===== src/rtl/decode_stage.sv =====
// decode_stage: MIPS ID stage (regfile, decode, ID/EX reg, load-use interlock); define DECODE_BYPASS_EN for write-back bypass
module decode_stage #(
  parameter int DATA_W   = 32,
  parameter int NUM_REGS = 32,
  localparam int REG_AW  = $clog2(NUM_REGS)
) (
  input  logic              clk,
  input  logic              rst,
  input  logic              if_valid,
  input  logic [31:0]       if_instr,
  output logic              id_ready,
  output logic              ex_valid,
  input  logic              ex_ready,
  output logic [DATA_W-1:0] ex_rs_data,
  output logic [DATA_W-1:0] ex_rt_data,
  output logic [DATA_W-1:0] ex_imm,
  output logic [REG_AW-1:0] ex_rs,
  output logic [REG_AW-1:0] ex_rt,
  output logic [REG_AW-1:0] ex_dest,
  output logic [5:0]        ex_opcode,
  output logic [5:0]        ex_funct,
  output logic              ex_reg_write,
  output logic              ex_mem_read,
  output logic              ex_mem_write,
  input  logic              wb_en,
  input  logic [REG_AW-1:0] wb_addr,
  input  logic [DATA_W-1:0] wb_data
);
  logic [DATA_W-1:0] r_regs [NUM_REGS];
  logic              r_valid, r_rw, r_mr, r_mw;
  logic [DATA_W-1:0] r_rsd, r_rtd, r_imm;
  logic [REG_AW-1:0] r_rs, r_rt, r_dest;
  logic [5:0]        r_op, r_fn;
  logic [5:0]        w_op;
  logic [4:0]        w_rs5, w_rt5, w_rd5;
  logic [15:0]       w_imm16;
  logic [REG_AW-1:0] w_rs, w_rt, w_rd, w_dest;
  logic              w_is_r, w_is_i, w_lw, w_sw, w_uses_rt, w_rw;
  logic [DATA_W-1:0] w_imm, w_rsd, w_rtd;
  logic              w_wb, w_stall, w_adv;
  assign w_op      = if_instr[31:26];
  assign w_rs5     = if_instr[25:21];
  assign w_rt5     = if_instr[20:16];
  assign w_rd5     = if_instr[15:11];
  assign w_imm16   = if_instr[15:0];
  assign w_rs      = REG_AW'(w_rs5);
  assign w_rt      = REG_AW'(w_rt5);
  assign w_rd      = REG_AW'(w_rd5);
  assign w_is_r    = w_op == 6'h00;
  assign w_is_i    = w_op inside {6'h08, 6'h09, 6'h0A, 6'h0C, 6'h0D, 6'h0F};
  assign w_lw      = w_op == 6'h23;
  assign w_sw      = w_op == 6'h2B;
  assign w_uses_rt = w_op inside {6'h00, 6'h2B, 6'h04, 6'h05};
  assign w_dest    = w_is_r ? w_rd : (w_is_i || w_lw) ? w_rt : '0;
  assign w_rw      = (w_is_r || w_is_i || w_lw) && w_dest != '0;
  assign w_imm     = (w_op inside {6'h0C, 6'h0D}) ? DATA_W'(w_imm16) : DATA_W'($signed(w_imm16));
  assign w_wb      = wb_en && wb_addr != '0;
`ifdef DECODE_BYPASS_EN
  assign w_rsd = (w_rs == '0) ? '0 : (w_wb && wb_addr == w_rs) ? wb_data : r_regs[w_rs];
  assign w_rtd = (w_rt == '0) ? '0 : (w_wb && wb_addr == w_rt) ? wb_data : r_regs[w_rt];
`else
  assign w_rsd = (w_rs == '0) ? '0 : r_regs[w_rs];
  assign w_rtd = (w_rt == '0) ? '0 : r_regs[w_rt];
`endif
  assign w_stall  = r_valid && r_mr && r_dest != '0 && (r_dest == w_rs || (w_uses_rt && r_dest == w_rt));
  assign w_adv    = !r_valid || ex_ready;
  assign id_ready = w_adv && !w_stall;
  always_ff @(posedge clk) begin
    if (rst) begin
      for (int i = 0; i < NUM_REGS; i++) r_regs[i] <= '0;
    end else if (w_wb) begin
      r_regs[wb_addr] <= wb_data;
    end
  end
  always_ff @(posedge clk) begin
    if (rst) begin
      {r_valid, r_rw, r_mr, r_mw} <= '0;
      {r_rsd, r_rtd, r_imm} <= '0;
      {r_rs, r_rt, r_dest} <= '0;
      {r_op, r_fn} <= '0;
    end else if (w_adv) begin
      if (if_valid && !w_stall) begin
        r_valid <= 1'b1;
        r_rw    <= w_rw;
        r_mr    <= w_lw;
        r_mw    <= w_sw;
        r_rsd   <= w_rsd;
        r_rtd   <= w_rtd;
        r_imm   <= w_imm;
        r_rs    <= w_rs;
        r_rt    <= w_rt;
        r_dest  <= w_dest;
        r_op    <= w_op;
        r_fn    <= if_instr[5:0];
      end else begin
        {r_valid, r_rw, r_mr, r_mw} <= '0;
      end
    end
`ifdef DECODE_BYPASS_EN
    else if (w_wb) begin
      if (wb_addr == r_rs) r_rsd <= wb_data;
      if (wb_addr == r_rt) r_rtd <= wb_data;
    end
`endif
  end
  assign ex_valid     = r_valid;
  assign ex_reg_write = r_rw;
  assign ex_mem_read  = r_mr;
  assign ex_mem_write = r_mw;
  assign ex_rs_data   = r_rsd;
  assign ex_rt_data   = r_rtd;
  assign ex_imm       = r_imm;
  assign ex_rs        = r_rs;
  assign ex_rt        = r_rt;
  assign ex_dest      = r_dest;
  assign ex_opcode    = r_op;
  assign ex_funct     = r_fn;
endmodule


===== config.mk =====
export PLATFORM = asap7
export DESIGN_NAME = decode_stage
export DESIGN_NICKNAME = d
export VERILOG_FILES = /design/src/rtl/decode_stage.sv
export SDC_FILE = /design/constraint.sdc
export NUM_CORES = 2
export LEC_CHECK = 0
export BUFFER_PORTS_ARGS = -buffer_cell BUFx2_ASAP7_75t_R
export CAP_MARGIN = 10
export CORE_MARGIN = 1
export CORE_UTILIZATION = 33
export CORNER = TC
export DETAILED_ROUTE_END_ITERATION = 10
export GPL_TIMING_DRIVEN = 1
export HOLD_SLACK_MARGIN = 2.0
export SETUP_SLACK_MARGIN = 50.0
export SLEW_MARGIN = 25
export SYNTH_ARGS = -nofsm -noshare
export SYNTH_HDL_FRONTEND = slang
export SYNTH_SLANG_ARGS = --single-unit
export TNS_END_PERCENT = 10

===== constraint.sdc =====
# times in ps, capacitances in fF
create_clock -name clk -period 837 [get_ports clk]
set_input_delay 41.85 -clock clk [delete_from_list [all_inputs] [get_ports clk]]
set_output_delay 41.85 -clock clk [all_outputs]
set_load 5 [all_outputs]

===== asap7_excerpts/config.mk =====
# From asap7/config.mk (excerpt)
# The design's config.mk overrides what is set with ?=.
export DONT_USE_CELLS          = *x1p*_ASAP7* *xp*_ASAP7*
export DONT_USE_CELLS          += SDF* ICG*
export MIN_ROUTING_LAYER       ?= M2
export MIN_CLK_ROUTING_LAYER   ?= M4
export MAX_ROUTING_LAYER       ?= M7

===== asap7_excerpts/tech.lef =====
# From asap7/lef/asap7_tech_1x_201209.lef (excerpt)
LAYER M2
  TYPE ROUTING ;
  DIRECTION HORIZONTAL ;
  WIDTH 0.018 ;
  PITCH 0.045 0.036 ;
END M2
LAYER M3
  TYPE ROUTING ;
  DIRECTION VERTICAL ;
  PITCH 0.036 ;
  WIDTH 0.018 ;
END M3
LAYER M4
  TYPE ROUTING ;
  DIRECTION HORIZONTAL ;
  PITCH 0.048 ;
  WIDTH 0.024 ;
END M4
LAYER M5
  TYPE ROUTING ;
  DIRECTION VERTICAL ;
  PITCH 0.048 ;
  WIDTH 0.024 ;
END M5
LAYER M6
  TYPE ROUTING ;
  DIRECTION HORIZONTAL ;
  PITCH 0.064 ;
  WIDTH 0.032 ;
END M6
LAYER M7
  TYPE ROUTING ;
  DIRECTION VERTICAL ;
  PITCH 0.064 ;
  WIDTH 0.032 ;
  TYPE ROUTING ;
  DIRECTION VERTICAL ;
END M7
# From asap7/lef/asap7sc7p5t_28_R_1x_220121a.lef (excerpt)
SITE asap7sc7p5t
  CLASS CORE ;
  SIZE 0.054 BY 0.270 ;
END asap7sc7p5t

===== asap7_excerpts/setRC.tcl =====
# From asap7/setRC.tcl (excerpt)
# kohm/um and fF/um, for estimates until the routed wires are extracted.
set_layer_rc -layer M2 -resistance 4.62311E-02 -capacitance 1.84542E-01
set_layer_rc -layer M3 -resistance 3.63251E-02 -capacitance 1.53955E-01
set_layer_rc -layer M4 -resistance 2.03083E-02 -capacitance 1.89434E-01
set_layer_rc -layer M5 -resistance 1.93005E-02 -capacitance 1.71593E-01
set_layer_rc -layer M6 -resistance 1.18619E-02 -capacitance 1.76146E-01
set_layer_rc -layer M7 -resistance 1.25311E-02 -capacitance 1.47030E-01
set_wire_rc -signal -resistance 3.23151E-02 -capacitance 1.73323E-01
set_wire_rc -clock -resistance 5.13971E-02 -capacitance 1.44549E-01

===== asap7_excerpts/cells.lib =====
/* An excerpt, not the whole library; the values are those that the flow read. It holds, for a
   selection of cell families, the type with the most instances after synthesis. Some cells of the
   worst setup path after synthesis are included. Delay tables are given for some arcs of that path.
   Where several tables fit an arc's edges, the slowest sets its delay; tables that set no delay on
   this path are left out. Units and nominal conditions, the same in each file, are given once.
   Other cells, attributes and tables are omitted. */
/* asap7/lib/NLDM/asap7sc7p5t_INVBUF_RVT_TT_nldm_220122.lib.gz */
library (asap7sc7p5t_INVBUF_RVT_TT_nldm_211120) {
  delay_model : table_lookup;
  capacitive_load_unit (1,ff);
  leakage_power_unit : "1pW";
  time_unit : "1ps";
  voltage_unit : "1V";
  nom_temperature : 25;
  nom_voltage : 0.7;
  operating_conditions (PVT_0P7V_25C) {
    process : 1;
    temperature : 25;
    voltage : 0.7;
  }
  cell (BUFx2_ASAP7_75t_R) {
    area : 0.0729;
    leakage_power () {
      value : 136.426;
    }
    pin (Y) {
      direction : output;
      function : "A";
      max_capacitance : 92.16;
    }
    pin (A) {
      direction : input;
      capacitance : 0.534279;
    }
  }
  cell (INVx1_ASAP7_75t_R) {
    area : 0.04374;
    leakage_power () {
      value : 51.1588;
    }
    pin (Y) {
      direction : output;
      function : "!A";
      max_capacitance : 46.08;
    }
    pin (A) {
      direction : input;
      capacitance : 0.619928;
    }
  }
}
/* asap7/lib/NLDM/asap7sc7p5t_OA_RVT_TT_nldm_211120.lib.gz */
library (asap7sc7p5t_OA_RVT_TT_nldm_211120) {
  lu_table_template (delay_template_7x7_x1) {
    variable_1 : input_net_transition;
    variable_2 : total_output_net_capacitance;
  }
  cell (OA21x2_ASAP7_75t_R) {
    area : 0.10206;
    leakage_power () {
      value : 177.822;
    }
    pin (Y) {
      direction : output;
      function : "(A1 * B) + (A2 * B)";
      max_capacitance : 92.16;
    }
    pin (A1) {
      direction : input;
      capacitance : 0.554684;
    }
    pin (A2) {
      direction : input;
      capacitance : 0.584891;
    }
    pin (B) {
      direction : input;
      capacitance : 0.572654;
    }
  }
  cell (OA22x2_ASAP7_75t_R) {
    area : 0.1458;
    pin (Y) {
      direction : output;
      function : "(A1 * B1) + (A1 * B2) + (A2 * B1) + (A2 * B2)";
      max_capacitance : 92.16;
      timing () {
        related_pin : "B1";
        timing_sense : positive_unate;
        timing_type : combinational;
        when : "(A1 * !A2 * !B2)";
        cell_fall (delay_template_7x7_x1) {
          index_1 ("5, 10, 20, 40, 80, 160, 320");
          index_2 ("1.44, 2.88, 5.76, 11.52, 23.04, 46.08, 92.16");
          values ( \
            "26.0569, 29.742, 35.7247, 46.0356, 65.1963, 102.755, 177.573", \
            "27.3962, 31.08, 37.0628, 47.372, 66.5388, 104.095, 178.915", \
            "29.9929, 33.6711, 39.6545, 49.9753, 69.1384, 106.697, 181.52", \
            "34.9776, 38.6724, 44.6746, 55.0203, 74.1884, 111.751, 186.572", \
            "42.6745, 46.5965, 52.7876, 63.3215, 82.5531, 120.145, 194.957", \
            "53.838, 58.0013, 64.6027, 75.3848, 94.8747, 132.572, 207.353", \
            "69.9805, 74.6497, 81.7395, 93.0632, 112.789, 150.498, 225.429" \
          );
        }
      }
    }
    pin (A1) {
      direction : input;
      capacitance : 0.547235;
    }
    pin (A2) {
      direction : input;
      capacitance : 0.585863;
    }
    pin (B1) {
      direction : input;
      capacitance : 0.500152;
    }
    pin (B2) {
      direction : input;
      capacitance : 0.554659;
    }
  }
}
/* asap7/lib/NLDM/asap7sc7p5t_SEQ_RVT_TT_nldm_220123.lib */
library (asap7sc7p5t_SEQ_RVT_TT_nldm_220123) {
  lu_table_template (delay_template_7x7) {
    variable_1 : input_net_transition;
    variable_2 : total_output_net_capacitance;
  }
  cell (DFFHQNx1_ASAP7_75t_R) {
    area : 0.2916;
    leakage_power () {
      value : 229.737;
    }
    pin (QN) {
      direction : output;
      function : "IQN";
      max_capacitance : 46.08;
      timing () {
        related_pin : "CLK";
        timing_sense : non_unate;
        timing_type : rising_edge;
        cell_rise (delay_template_7x7) {
          index_1 ("5, 10, 20, 40, 80, 160, 320");
          index_2 ("0.72, 1.44, 2.88, 5.76, 11.52, 23.04, 46.08");
          values ( \
            "46.8856, 51.7585, 59.6949, 73.0025, 96.6372, 142.289, 233.065", \
            "48.6113, 53.4897, 61.4278, 74.7336, 98.3684, 144.016, 234.801", \
            "51.8696, 56.7494, 64.6866, 77.9935, 101.628, 147.28, 238.056", \
            "57.2704, 62.1524, 70.0953, 83.3979, 107.046, 152.682, 243.462", \
            "64.7174, 69.5804, 77.5282, 90.8352, 114.478, 160.117, 250.894", \
            "74.8327, 79.7006, 87.6505, 100.964, 124.6, 170.263, 261.046", \
            "88.0252, 92.9301, 100.866, 114.184, 137.832, 183.475, 274.383" \
          );
        }
      }
    }
    pin (CLK) {
      direction : input;
      capacitance : 0.474736;
    }
    pin (D) {
      direction : input;
      capacitance : 0.558822;
    }
    ff (IQN,IQNN) {
      clocked_on : "CLK";
      next_state : "!D";
    }
  }
}
/* asap7/lib/NLDM/asap7sc7p5t_SIMPLE_RVT_TT_nldm_211120.lib.gz */
library (asap7sc7p5t_SIMPLE_RVT_TT_nldm_211120) {
  lu_table_template (delay_template_7x7_x1) {
    variable_1 : input_net_transition;
    variable_2 : total_output_net_capacitance;
  }
  cell (NAND2x1_ASAP7_75t_R) {
    area : 0.08748;
    leakage_power () {
      value : 91.2355;
    }
    pin (Y) {
      direction : output;
      function : "(!A) + (!B)";
      max_capacitance : 46.08;
    }
    pin (A) {
      direction : input;
      capacitance : 0.990183;
    }
    pin (B) {
      direction : input;
      capacitance : 0.990331;
    }
  }
  cell (OR2x2_ASAP7_75t_R) {
    area : 0.08748;
    pin (Y) {
      direction : output;
      function : "(A) + (B)";
      max_capacitance : 92.16;
      timing () {
        related_pin : "B";
        timing_sense : positive_unate;
        timing_type : combinational;
        cell_rise (delay_template_7x7_x1) {
          index_1 ("5, 10, 20, 40, 80, 160, 320");
          index_2 ("1.44, 2.88, 5.76, 11.52, 23.04, 46.08, 92.16");
          values ( \
            "17.883, 21.28, 27.3658, 38.9761, 61.8587, 107.498, 198.67", \
            "19.582, 23.0386, 29.118, 40.7352, 63.635, 109.222, 200.397", \
            "22.9323, 26.2979, 32.3602, 43.7692, 66.8108, 112.457, 203.633", \
            "28.5069, 31.9444, 38.0688, 49.646, 72.5021, 118.16, 209.345", \
            "36.1369, 39.7059, 45.89, 57.5065, 80.3852, 126.075, 217.271", \
            "46.4171, 50.254, 56.6471, 68.2843, 91.2092, 137.075, 228.201", \
            "60.1183, 64.5641, 71.2658, 83.1138, 105.81, 151.416, 242.608" \
          );
        }
      }
    }
    pin (A) {
      direction : input;
      capacitance : 0.506717;
    }
    pin (B) {
      direction : input;
      capacitance : 0.520764;
    }
  }
}

---- Cells and area after synthesis, for the excerpt's cell types ----
instances and area
  cell type                      number  area (µm²)
  DFFHQNx1                       1,098   320.177
  OA21x2                         1,086   110.837
  BUFx2                          766     55.841
  NAND2x1                        653     57.124
  INVx1                          529     23.138
  OR2x2                          31      2.712
  OA22x2                         3       0.437
  types not in the excerpt (31)  3,226   354.250
  total                          7,392   924.518

---- Worst setup path after synthesis, arc by arc ----
OpenSTA, ideal clock, no wires.
launch
  path type ............................... reg2reg
  clock arrival at the launching flip-flop .. 0.0 ps
arcs
  cell type  timing arc  edges       input transition (ps)  load capacitance (fF)  arc delay (ps)
  DFFHQNx1   CLK->QN     rise->rise  0.0                    3.55                   61.1
  XNOR2x2    A->Y        rise->fall  42.7                   0.55                   41.4
  OR4x1      B->Y        fall->fall  9.3                    0.55                   34.3
  OR3x1      B->Y        fall->fall  12.9                   0.50                   28.2
  OA22x2     B1->Y       fall->fall  10.5                   5.01                   35.6
  NAND2x2    A->Y        fall->rise  23.7                   5.21                   24.8
  BUFx2      A->Y        rise->rise  31.7                   5.21                   33.7
  OR2x2      B->Y        rise->rise  26.9                   0.39                   22.4
  OA211x2    B->Y        rise->rise  7.1                    0.56                   24.9
end of the path
  arrival ................................. 306.3 ps
  data required time ...................... 816.7 ps
  setup slack ............................. 510.5 ps

==> run_results.csv <==
group,metric,value,unit
timing,fin_crit,496,ps
power,seqPwrFrac,45.0,%
detailed_routing,route.detailed.drc,0,
worst_hold_path,hp-class,"in -> reg",
grt,grt-ovfl-total,0,
place,port_buffers,201,
setup_path,setup.worst_path.end_class,"register",
timing,rsz0062_at_grt,"false",
timing,drv_slew,65,
detailed_routing,drt-wirelength-per-cell,3.77,um
place,gp_congestion,0.577,
setup_path,r2r_start,"ex_dest[4]",
setup_path,r2r-end,"ex_rs_data[20]",
timing,setup_slack,341,ps
detailed_routing,firstDrtPassIters,4,
timing,fmax,2010,MHz
place,place_ws,291,ps
floorplan,die-area,3020,um^2
grt,grt_pass1_wl,40300,um
yosys,synth_area,925,um^2
yosys,synthDistinctLibCells,38,
yosys,syn_nets,7466,
timing,worstMarginPinSlew,366,ps
detailed_routing,wl_m4,2840,um
power,p_leak,938,nW
power,powerDensity,3760,nW/um^2
timing,min_period_over_period,59.3,%
power,combPwrFrac,15.6,%
yosys,avgSynthCellArea,0.125,um^2
yosys,synth_warnings,1,
timing,setup_viol,0,
detailed_routing,via_count,71900,
floorplan,die_h,54.9,um
setup_path,path_max_fanout,63,
timing,tns,0,ps
clocking,clk_pin_slew_worst_paths,17,ps
yosys,synth_cells,7392,
cells_and_area,layout.nets,7125,
place,dp.cells,7457,
clocking,cts_buffer_depth,3,
clocking,numCtsBuffers,59,
cells_and_area,syn2layout_area_growth,3.43,%
power,vdd_drop_max,2.17,mV
setup_path,required,921,ps
timing,fin_skew,11.1,ps
timing,hold_slack,22.8,ps
detailed_routing,m2Wirelength,10100,um
run_status,status,"finished, violations left",
floorplan,rows,195,
floorplan,coreArea,2780,um^2
setup_path,ff2ff_path_depth,7,
detailed_routing,ant_nets,0,
flow_run,cap_violations,0,
power,p_sw_share,26.2,%
floorplan,ios,202,
floorplan,die_x,54.9,um
clocking,post-cts-setup-buffer-count,0,
grt,grt_max_degree,134,
place,place_hpwl,16300,um
floorplan,initial_core_util,33.2,%
power,clkPwrFrac,39.4,%
yosys,synth.yosys.seq_area_share,34.6,%
cells_and_area,final_cells,7687,
run_status,violations,"slew limit",
setup_path,critPathKind,"reg -> reg",
clocking,clock-sinks,1098,
detailed_routing,wl_m3,15100,um
setup_path,cp.arrival,580,ps
timing,relSlewSlack,-14.5,%
detailed_routing,wirelength,29000,um
clocking,htree_levels,2,
setup_path,crit_start,"ex_dest[4]",
setup_path,ff2ff_setup_slack,341,ps
grt,track_usage,11.0,%
clocking,cts_tree,"built",
detailed_routing,drt-initial-drc-count,1721,
clocking,clk_latency,103,ps
clocking,cts-root-buf,"BUFx16f",
detailed_routing,via_per_inst,9.36,
grt,grt_pass1_vias,60100,
power,switchingPower,0.000942,W
cells_and_area,layout-drive-gt1-share,38.4,%
cells_and_area,num_antenna_cells,0,
timing,hold_viol_final,0,
power,intPower,0.00265,W
setup_path,critPathLaunchType,"register",
yosys,ys_ff_latch,1098,
setup_path,endpoint,"ex_rs_data[20]",
cells_and_area,nFillCells,12500,
layout by cell type, fill, tap and decap left out, types with 9 or more instances in the layout:
cell type,netlist,final
OR3x1,187,187
BUFx24,0,67
OA21x2,1086,1086
DFFHQNx1,1098,1098
INVx1,529,523
INVx3,0,15
BUFx2,766,304
OAI21x1,960,960
AO221x1,64,64
BUFx16f,0,9
BUFx3,83,80
AO21x1,466,466
AO32x1,63,63
OR2x2,31,31
XNOR2x2,9,9
NOR2x1,68,68
BUFx10,0,31
NAND2x1,653,653
BUFx6f,7,44
OA211x2,676,676
AOI22x1,9,9
AOI221x1,117,117
AND2x2,340,340
OR4x1,134,134
sequential cells by signal, summed over array words and instances, names as in the netlist, 5 cells and up:
| register | cells |
|---|---|
| ex_dest | 5 |
| ex_imm | 17 |
| ex_opcode | 6 |
| ex_rs | 5 |
| ex_rs_data | 32 |
| ex_rt | 5 |
| ex_rt_data | 32 |
| r_regs | 992 |
worst min-delay path by stage:
| stage | cells after the start | slack, ps | from | to |
|---|---|---|---|---|
| floorplan | 1 | 50 | wb_data[0] | r_regs[1][0] |
| global placement | 2 | 64 | ex_rs_data[6] | ex_rs_data[6] |
| detailed placement | 2 | 64 | ex_rt_data[12] | ex_rt_data[12] |
| CTS | 4 | 2 | if_instr[24] | ex_rs_data[12] |
| global route | 5 | 16 | if_instr[5] | ex_imm[5] |
| finish | 3 | 23 | wb_data[16] | r_regs[13][16] |
synth_stat cells (all sizes together):
| cell type | n | area (um^2) |
|---|---|---|
| OAI21 | 960 | 112 |
| OR4 | 134 | 13.7 |
| AO32 | 63 | 7.35 |
| AO33 | 1 | 0.146 |
| OR2 | 31 | 2.71 |
| AND4 | 3 | 0.306 |
| AOI211 | 4 | 0.700 |
| OAI22 | 5 | 0.729 |
| AO222 | 1 | 0.175 |
| BUF | 859 | 64.5 |
| NOR3 | 2 | 0.321 |
| AND2 | 342 | 30.0 |
| OA211 | 676 | 78.8 |
| DFFHQN | 1098 | 320 |
| NOR2 | 68 | 5.95 |
| OA33 | 1 | 0.146 |
| OA21 | 1086 | 111 |
| AND5 | 1 | 0.117 |
| AO21 | 466 | 40.8 |
| XNOR2 | 10 | 1.62 |
| AO22 | 1 | 0.131 |
| NAND2 | 654 | 57.3 |
| AO221 | 64 | 9.33 |
| OA22 | 3 | 0.437 |
| AOI21 | 3 | 0.350 |
| INV | 533 | 23.4 |
| AOI221 | 117 | 23.9 |
| AOI22 | 9 | 1.31 |
| OR3 | 187 | 16.4 |
| AND3 | 5 | 0.437 |
| OR5 | 5 | 0.583 |
per-layer routing:
metal / share of wire (%) / track usage, % / vias to the layer above
M2: 35 / 24.0 / 41200
M5: 3.0 / 2.10 / 4
M1: - / - / 25300
M7: 0 / 0 / -
M6: 0.017 / 0.0182 / 4
M4: 9.8 / 2.19 / 615
M3: 52 / 24.8 / 4816
logic make-up after synthesis:
kind of cell,Yosys count,synth area share [%]
AOI/OAI and AO/OA,3460,41.9
xor gates and xnor gates,10,0.175
and+or+nand+nor,1432,13.8
DFF,1098,34.6
buffers and inverters,1392,9.50
worst max-delay path, cell delays in order, from the launching register on:
cell	delay (ps)
DFFHQNx1	70
XNOR2x2	43
OR4x1	35
OR3x1	29
OA22x2	50
NAND2x2	74
AND2x4	86
AO32x1	54
timing repair:
action	in CTS	in global routing
endpoints found under the hold margin	975	0
hold buffers	102	0
resized for setup	0	0
layout make-up:
class / count / area, um^2 / share of cell area [%]
clock buffers: 91 / 30.7 / 3.21
clock inverters: 19 / 2.49 / 0.261
inverters: 533 / 23.6 / 2.47
multi-input cells: 4902 / 516 / 54.0
flip-flops and latches: 1098 / 320 / 33.5
well taps: 587 / 17.1 / 1.79
repair buffers: 457 / 45.7 / 4.77
power groups by stage:
stage | Clock, W | Sequential (W) | Combinational [W]
floorplan | 0 | 0.00167 | 0.000443
global placement | 0 | 0.00167 | 0.000532
detailed placement | 0 | 0.00168 | 0.000535
CTS | 0.00142 | 0.00162 | 0.000545
global route | 0.00146 | 0.00162 | 0.000577
finish | 0.00142 | 0.00162 | 0.000562
stage by stage:
step / cell area, um^2 / util, % / power [W]
floorplan: 925 / - / 0.00212
global placement: 908 / 32.6 / 0.00221
detailed placement: 909 / 32.7 / 0.00221
CTS: 950 / 34.1 / 0.00358
global route: 956 / 34.4 / 0.00366
finish: 956 / 34.4 / 0.00360
No activity file was read; power rests on OpenSTA's default activity.
